<file path="src/rtl/msk_prng_pkg.sv">
// Shared constants and types for the masking-randomness LFSR feed.
package msk_prng_pkg;
  localparam int LFSR_W = 64;
  localparam int TAP_A  = 63;
  localparam int TAP_B  = 62;
  localparam int TAP_C  = 60;
  localparam int TAP_D  = 59;

  // An all-zero LFSR never leaves zero, so a zero seed is replaced with this value.
  localparam logic [LFSR_W-1:0] ZERO_SEED_SUB = 64'h1;

  typedef enum logic [1:0] {
    ST_IDLE   = 2'd0,
    ST_WARMUP = 2'd1,
    ST_RUN    = 2'd2
  } prng_fsm_t;
endpackage

</file>
<file path="src/rtl/msk_lfsr_step.sv">
// Combinational NRND-fold advance of the 64-bit Fibonacci LFSR.
// Zero latency; no flow control.
module msk_lfsr_step
  import msk_prng_pkg::*;
#(
  parameter int NRND = 4
) (
  input  logic [LFSR_W-1:0] state_cur,
  output logic [LFSR_W-1:0] state_nxt
);
  logic [LFSR_W-1:0] s;

  // Each shift sees the partially shifted value, exactly as NRND serial clocks would.
  always_comb begin
    s = state_cur;
    for (int i = 0; i < NRND; i++) begin
      s = {s[LFSR_W-2:0], s[TAP_A] ^ s[TAP_B] ^ s[TAP_C] ^ s[TAP_D]};
    end
    state_nxt = s;
  end
endmodule

</file>
<file path="src/rtl/msk_prng_feed.sv">
// Seedable LFSR feeding fresh randomness to masked AND gadgets; WARMUP cycles from seed to first word.
// Steps only on consumption (en) in RUN; seeds are refused while warming up.
module msk_prng_feed
  import msk_prng_pkg::*;
#(
  parameter int          NRND            = 4,
  parameter int          WARMUP          = 16,
  parameter logic [31:0] RESEED_INTERVAL = 32'd65536
) (
  input  logic              clk,
  input  logic              rst,
  input  logic [LFSR_W-1:0] seed,
  input  logic              seed_valid,
  output logic              seed_ready,
  input  logic              en,
  output logic [NRND-1:0]   rnd,
  output logic              rnd_valid,
  output logic              reseed_req,
  output logic              seed_err
);
  localparam logic [31:0] WARMUP_LD = 32'(WARMUP - 1);

  prng_fsm_t         fsm;
  logic [LFSR_W-1:0] state;
  logic [LFSR_W-1:0] state_step;
  logic [31:0]       wcnt;
  logic [31:0]       rcnt;
  logic              seed_acc;

  msk_lfsr_step #(.NRND(NRND)) u_step (
    .state_cur (state),
    .state_nxt (state_step)
  );

  assign seed_acc = seed_valid && seed_ready;
  assign rnd      = state[NRND-1:0];

  always_ff @(posedge clk or posedge rst) begin
    if (rst) begin
      fsm        <= ST_IDLE;
      state      <= '0;
      wcnt       <= '0;
      rcnt       <= '0;
      rnd_valid  <= 1'b0;
      reseed_req <= 1'b0;
      seed_err   <= 1'b0;
      seed_ready <= 1'b1;
    end else begin
      seed_err <= 1'b0;
      // A seed accepted in RUN pre-empts a simultaneous consumption step.
      if (seed_acc) begin
        state      <= (seed == '0) ? ZERO_SEED_SUB : seed;
        seed_err   <= (seed == '0);
        wcnt       <= WARMUP_LD;
        rcnt       <= '0;
        reseed_req <= 1'b0;
        fsm        <= ST_WARMUP;
        rnd_valid  <= 1'b0;
        seed_ready <= 1'b0;
      end else begin
        case (fsm)
          ST_WARMUP: begin
            state <= state_step;
            if (wcnt == '0) begin
              fsm        <= ST_RUN;
              rnd_valid  <= 1'b1;
              seed_ready <= 1'b1;
            end else begin
              wcnt <= wcnt - 32'd1;
            end
          end
          ST_RUN: begin
            if (en) begin
              state <= state_step;
              if (rcnt != '1) begin
                rcnt <= rcnt + 32'd1;
                if (rcnt + 32'd1 == RESEED_INTERVAL) reseed_req <= 1'b1;
              end
            end
          end
          default: ;
        endcase
      end
    end
  end
endmodule

</file>
<file path="config.mk">
export PLATFORM = asap7
export DESIGN_NAME = msk_prng_feed
export DESIGN_NICKNAME = d
export VERILOG_FILES = /design/src/rtl/msk_prng_pkg.sv /design/src/rtl/msk_lfsr_step.sv /design/src/rtl/msk_prng_feed.sv
export SDC_FILE = /design/constraint.sdc
export NUM_CORES = 1
export LEC_CHECK = 0
export BUFFER_PORTS_ARGS = -buffer_cell BUFx2_ASAP7_75t_R
export CORE_MARGIN = 1.5
export CORE_UTILIZATION = 50
export CORNER = BC
export CTS_CLUSTER_DIAMETER = 5
export CTS_CLUSTER_SIZE = 12
export DETAILED_ROUTE_END_ITERATION = 12
export PLACE_DENSITY_LB_ADDON = 0.08
export SLEW_MARGIN = 25
export SYNTH_ARGS = -nofsm -noshare
export SYNTH_HDL_FRONTEND = slang
export SYNTH_SLANG_ARGS = --single-unit
</file>
<file path="constraint.sdc">
# times in ps, capacitances in fF
create_clock -name clk -period 500 [get_ports clk]
set_input_delay 50 -clock clk [delete_from_list [all_inputs] [get_ports clk]]
set_output_delay 50 -clock clk [all_outputs]
set_load 5 [all_outputs]
</file>
==> run metrics, run 1 <==
cts hold-fix bufs=0; final net count=951; R2R Setup Slk=180 ps; Final period util=64.03%; status=completed; Finished Layout Cells=1004; Max rail drop VDD=3428 uV; area grow syn2layout=14.62%; WHS Path Cells=3; worst-margin pin slew=217.3 ps; Worst-path clk slew=12 ps; Num CTS Buffers=17; H-tree depth=4; Distinct cells, synth=30; Int Power=1.187 mW; Avg WL per Cell=2.147 um; worst flop-to-flop path endpoint=rcnt[22]; Detail Placement HPWL=1455 um; crit path max fanout=12; CORE AREA=214.9 um^2; setup repair bufs after CTS=0; vias in the first global route=6878; worst endpoint required time=547 ps; PwrDens=13970 nW/um^2; post-layout util=58.27%; grt ovf=0; relative slew slack=32.11%; ys async rst share=100.0%; DRC viols=0; Max Cap Viol=0; final setup fails=0; Worst R2R Start=rcnt[9]; number of detailed-route iterations in the first pass=4; commonest register cell after synthesis=DFFASRHQNx1; antenna diode instance count=0; RSZ-0062 raised after global routing=no; CP Data Arrival Time=367 ps; first-pass GRT wire length=3512 um; Max Clock Skew=5.913 ps; Slew Viols, Final=0; Via density=7.522; critical path endpoint category=flip-flop; die area=316.2 um^2; cell row count=54; worst setup margin=179.8 ps; Hold Crit Class=in -> reg; Comb pwr share=35.7%; YS warnings=1; Placement Cell Area=120.3 um^2; min-delay src=seed_valid; clock network power share=23.5%; Cells after Synth=702; average size of a mapped cell=0.1556 um^2; Max Fclk=3123 MHz; final hold slack=9.977 ps; Hold Path Sink=seed_ready; All-Layer GR Usage=8.258%; Starting Density=50.83%; Net Sw Power=563.0 uW; static leakage=62.83 nW; Hold Vio Cnt, Final=0; most frequent cells in the layout=DFFASRHQNx1, TIEHIx1, NAND2x1; CP dominant cell by count=OR4x1; Reg power frac=40.8%; Longest Clk Path Bufs=2; total power=1.750 mW; Tmin final=320.2 ps; Setup Total Neg Slack=0 ps; post-place setup slack=188.7 ps; sequential element share of the synthesized area=46.14%; Clock Latency Late Sink=64 ps; crit-path cells=OR4x1, OR4x1, OR5x1, NAND2x1, OR3x1, AND3x1; Critical Path Start Type=flip-flop; count of input and output buffers=75; placed insts=972; crit-path max cell delay=66 ps; switching part of the total=32.17%; largest net degree at the start of global routing=131; PostCTS Resize Cnt=0; vias after detailed routing=7552; ratio of cells with drive above 1 in the final layout=32.81%; clock sink count=133; post-synthesis register bit count=133; WL final=2156 um; Reg2Reg Depth=6; Mapped Area=109.3 um^2; Final ANT Viol Nets=0; crit path kind=reg -> reg; Design Area, Final=125.2 um^2; DR iter-0 viols=217; CTS root buffer=BUFx4; Die Span Y=17.78 um; CTS tree=done; GP Congestion=0.5474; CP max-delay cell=OR5x1; die extent in x=17.78 um; boundary pin count=76
-- layout make-up --
type | instances | area [um^2]
Clock buffer | 20 | 3.849
Clock inverter | 12 | 1.123
Fill cell | 1085 | 89.70
Inverter | 32 | 1.429
Multi-Input combinational cell | 486 | 53.44
Sequential cell | 133 | 50.42
Tap cell | 108 | 3.149
Tie cell | 133 | 5.817
Timing Repair Buffer | 80 | 6.022
-- kinds of logic after synthesis --
group	share of synthesized area, %
AO/OA/AOI/OAI	18.27
XOR/XNOR	7.926
other	0.04003
buffers and inverters	4.964
flip-flops	46.14
AND/OR/NAND/NOR	22.66
-- metal layers --
metal	up-vias	wire length [um]	GRT usage, %
M1	2742	-	-
M2	4368	866	20.06
M3	386	1083	16.26
M4	56	144	2.090
M5	0	61	2.054
M6	0	0	0
M7	-	0	0
-- critical path: cells and delay by family (launching register included) --
| kind | cells | cell delay, ps |
|---|---|---|
| flip-flops | 1 | 54 |
| AND/OR/NAND/NOR | 6 | 246 |
-- Yosys cell counts (4+ instances only) --
cell type	count	area share [%]
DFFASRHQNx1	133	46
NAND2x1	77	6.2
OA211x2	73	7.8
AOI21x1	65	6.9
XNOR2x2	45	6.6
BUFx2	44	2.9
AND2x2	40	3.2
INVx1	32	1.3
AND3x1	31	2.5
AND4x1	22	2.1
AND5x1	18	1.9
OR4x1	18	1.7
AO21x1	16	1.3
NOR2x1	15	1.2
OR5x1	14	1.5
OR3x1	13	1.0
XOR2x2	9	1.3
OA21x2	7	0.65
OAI21x1	5	0.53
OR2x2	5	0.40
NOR3x1	4	0.59
-- flip-flops by register name, summed over array words and instances, names as in the netlist --
signal      flops
rnd_valid       1
rcnt           32
seed_err        1
seed_ready      1
fsm             1
state          64
wcnt           32
reseed_req      1
-- power by group through the flow --
stage | registers [mW] | clock network, mW | logic (mW)
2_1_floorplan | 0.708 | 0 | 0.569
3_3_place_gp | 0.718 | 0 | 0.619
3_5_place_dp | 0.722 | 0 | 0.622
4_1_cts | 0.714 | 0.416 | 0.626
5_1_grt | 0.723 | 0.428 | 0.653
6_report | 0.714 | 0.412 | 0.624
-- worst max-delay path by stage --
stage,start,slack [ps],endpoint,cells past startpoint
finish,rcnt[9],180,rcnt[22],6
global route,rnd_valid,172,state[32],6
CTS,rcnt[9],186,rcnt[19],6
detailed placement,rcnt[9],189,rcnt[19],6
global placement,rcnt[9],193,rcnt[19],6
floorplan,rst,104,seed_ready,1
(Power assumes the default switching activity.)
==> run 2, diff against run 1 <==
clock period = 283 ps   (was 500 ps; I/O delays follow)
==> run 2 against run 1 <==
- fmax grew 16%
- sequential power is 76% higher
- critical path type unchanged
- largest power group unchanged
- first-iteration DRC count fell by 6.0%
==> run metrics, run 2 (synthesized netlist as in run 1, its figures left out) <==
WL final=2258 um; All-Layer GR Usage=8.753%; most flop-heavy register=state; Final period util=97.27%; PwrDens=23510 nW/um^2; worst flop-to-flop path endpoint=rcnt[8]; PostCTS Resize Cnt=0; Setup Total Neg Slack=0 ps; Max Fclk=3633 MHz; Max Cap Viol=0; post-place setup slack=14.21 ps; cell row count=54; Hold Crit Class=in -> reg; final setup fails=0; vias in the first global route=7422; commonest non-fill, non-tap cell in the layout=BUFx2; Max Clock Skew=4.685 ps; RSZ-0062 raised after global routing=no; CTS tree=done; Hold Vio Cnt, Final=0; die area=316.2 um^2; crit path max fanout=8; GP Congestion=0.5627; Slew Viols, Final=0; H-tree depth=4; grt ovf=0; CORE AREA=214.9 um^2; Hold Path Sink=state[2]; boundary pin count=76; max reg flops=64; crit path kind=reg -> reg; final hold slack=3.858 ps; DRC viols=0; cts hold-fix bufs=67; count of input and output buffers=75; Max rail drop VDD=7444 uV; relative slew slack=62.36%; number of detailed-route iterations in the first pass=4; most frequent cells in the layout=BUFx2, DFFASRHQNx1, TIEHIx1; Reg2Reg Depth=7; start point of the critical path=rcnt[22]; CTS root buffer=BUFx4; min-delay src=seed[2]; worst endpoint required time=329 ps; Starting Density=50.83%; Final ANT Viol Nets=0; DR iter-0 viols=204; Longest Clk Path Bufs=2; CP Data Arrival Time=321 ps; largest net degree at the start of global routing=65; vias after detailed routing=7945; clock sink count=133; Die Span Y=17.78 um; ratio of cells with drive above 1 in the final layout=39.13%; post-layout util=62.16%; antenna diode instance count=0; final net count=1044; WHS Path Cells=3; Worst-path clk slew=12 ps; critical path endpoint category=flip-flop; area grow syn2layout=22.27%; status=completed; worst setup margin=7.720 ps; Worst R2R Start=rcnt[22]; Critical Path Start Type=flip-flop; Detail Placement HPWL=1580 um; Via density=7.242; Avg WL per Cell=2.058 um; static leakage=68.82 nW; setup repair bufs after CTS=0; worst-margin pin slew=120.4 ps; die extent in x=17.78 um; total power=3.141 mW; R2R Setup Slk=8 ps; first-pass GRT wire length=3731 um; Tmin final=275.3 ps; Num CTS Buffers=17; largest registers=state: 64 flops, rcnt: 32 flops, wcnt: 32 flops; Clock Latency Late Sink=63 ps
[run 2: through the flow]
step | instances | area [um^2]
floorplan | 834 | 115.1
global route | 1097 | 133.6
global placement | 996 | 122.4
finish | 1097 | 133.6
CTS | 1095 | 133.5
detailed placement | 996 | 122.4
[run 2: layer usage]
layer	track usage (%)	share of wire [%]	vias up	wire length, um
M6	0	0	0	0
M1	-	-	2928	-
M4	1.931	7.8	55	177
M7	0	0	-	0
M2	21.01	38	4504	856
M3	17.49	51	458	1148
M5	2.406	3.3	0	75
[run 2: cell type report]
type	count	area, um^2
clock buffers	19	3.718
fillers	1088	81.34
clock inverters	13	2.420
flip-flops and latches	133	50.42
tie cells	133	5.817
well taps	108	3.149
repair buffers	173	13.21
inverters	32	1.429
multi-input cells	486	53.44
[run 2: worst max-delay path: stages (launching register included)]
cell         delay, ps
DFFASRHQNx1         51
OR5x1               39
OR4x1               30
OR5x1               45
BUFx3               24
AND3x1              29
NAND2x1             18
AND3x1              21
[run 2: where the power goes]
part           switching [mW]  leakage [nW]  internal [mW]
clock network           0.340          4.60          0.402
logic                   0.454          48.9          0.688
registers               0.230          15.3           1.03
total                    1.02          68.8           2.12
[run 2: worst max path at each step]
stage | slack, ps | end | cells after the start
after CTS | 11 | rcnt[8] | 7
after detailed placement | 14 | rcnt[8] | 7
final | 8 | rcnt[8] | 7
after global routing | 4 | rcnt[8] | 7
after global placement | 21 | rcnt[8] | 7
after floorplan | 23 | rcnt[26] | 9
==> run 3, diff against run 2 <==
BUFFER_PORTS_ARGS = unset   (was -buffer_cell BUFx2_ASAP7_75t_R)
DONT_BUFFER_PORTS = 1   (was unset)
==> run 3 against run 2 <==
- combinational power about the same
- clock skew decreased by 0.40 ps
- sequential share of layout area up 0.57 points
- global-route usage is essentially flat
- hold slack got worse by 1.9 ps
- first-iteration DRC count increased by 18%
- sequential power is essentially flat
- wire length grew 1.0%
- cell count down 1.1%
==> run metrics, run 3 (synthesized netlist as in run 1, its figures left out) <==
H-tree depth=4; Final ANT Viol Nets=0; number of detailed-route iterations in the first pass=4; All-Layer GR Usage=8.719%; worst endpoint required time=329 ps; largest net degree at the start of global routing=95; Avg WL per Cell=2.102 um; Tmin final=270.9 ps; crit path kind=reg -> reg; count of input and output buffers=0; total power=3.111 mW; Max Cap Viol=0; min-delay src=seed_valid; Clock Latency Late Sink=63 ps; Via density=7.251; final hold slack=1.931 ps; cts hold-fix bufs=133; Finished Layout Cells=1085; CTS tree=done; die extent in x=17.78 um; Die Span Y=17.78 um; CORE AREA=214.9 um^2; clock sink count=133; max reg flops=64; Worst R2R Start=rcnt[23]; Max rail drop VDD=7110 uV; final setup fails=0; critical path endpoint category=flip-flop; post-place setup slack=19.27 ps; Num CTS Buffers=17; DRC viols=0; commonest non-fill, non-tap cell in the layout=BUFx2; Hold Vio Cnt, Final=0; worst setup margin=12.06 ps; vias after detailed routing=7867; Final period util=95.74%; status=completed; PostCTS Resize Cnt=0; WHS Path Cells=4; Starting Density=50.83%; area grow syn2layout=20.44%; Setup Total Neg Slack=0 ps; cell row count=54; grt ovf=0; vias in the first global route=7307; final net count=1033; static leakage=71.28 nW; ratio of cells with drive above 1 in the final layout=38.38%; Detail Placement HPWL=1531 um; most flop-heavy register=state; placed insts=918; PwrDens=23640 nW/um^2; WL final=2281 um; antenna diode instance count=0; Longest Clk Path Bufs=2; DR iter-0 viols=240; Max Clock Skew=4.289 ps; Critical Path Start Type=flip-flop; RSZ-0062 raised after global routing=no; most frequent cells in the layout=BUFx2, DFFASRHQNx1, TIEHIx1; start point of the critical path=rcnt[23]; die area=316.2 um^2; worst-margin pin slew=229.2 ps; Reg2Reg Depth=7; crit path max fanout=8; boundary pin count=76; Max Fclk=3691 MHz; CP Data Arrival Time=317 ps; Slew Viols, Final=0; CTS root buffer=BUFx4; Hold Crit Class=in -> reg; GP Congestion=0.5602; Worst-path clk slew=12 ps; relative slew slack=28.37%; setup repair bufs after CTS=0; first-pass GRT wire length=3682 um; largest registers=state: 64 flops, rcnt: 32 flops, wcnt: 32 flops
==> run 3: critical path, stage by stage (launching register included) <==
cell and delay [ps]:
DFFASRHQNx1 47, OR5x1 38, OR4x1 38, OR5x1 42, BUFx3 21, AND3x1 29
NAND2x1 17, AND3x1 19
==> run 3: final timing paths <==
check	endpoint	slack, ps
setup / recovery	rcnt[8]	12
hold / removal	rcnt[7]	2
setup reg to reg	rcnt[8]	12
hold reg to reg	wcnt[31]	39
max in group asynchronous	wcnt[0]	169
min in group asynchronous	state[49]	8
==> run 3: routing by layer <==
metal  track usage [%]  vias to the layer above  routed length (um)
M6                   0                        0                   0
M3               17.63                      473                1156
M5               1.890                        2                  61
M2               20.01                     4433                 830
M7                   0                        -                   0
M4               3.154                       54                 232
M1                   -                     2905                   -
==> run 3: report_power, final <==
part,switching (mW),internal [mW],leakage (nW)
Sequential,0.233,1.03,15.3
Clock,0.309,0.392,4.24
Combinational,0.457,0.693,51.7
Total,0.998,2.11,71.3
==> run 3: metrics by stage <==
step	area (um^2)	utilization (%)
6_report	131.6	61.23
5_1_grt	131.6	61.23
4_1_cts	131.4	61.12
3_5_place_dp	116.8	54.32
3_3_place_gp	116.8	54.32
2_1_floorplan	115.1	-
==> run 3: cell type report <==
cell class | instances | area [um^2]
tie | 133 | 5.817
timing repair buffer | 162 | 12.42
fill | 1076 | 83.34
tap | 108 | 3.149
clock inverter | 11 | 1.137
sequential | 133 | 50.42
clock buffer | 20 | 3.791
inverter | 32 | 1.429
multi-input combinational | 486 | 53.44
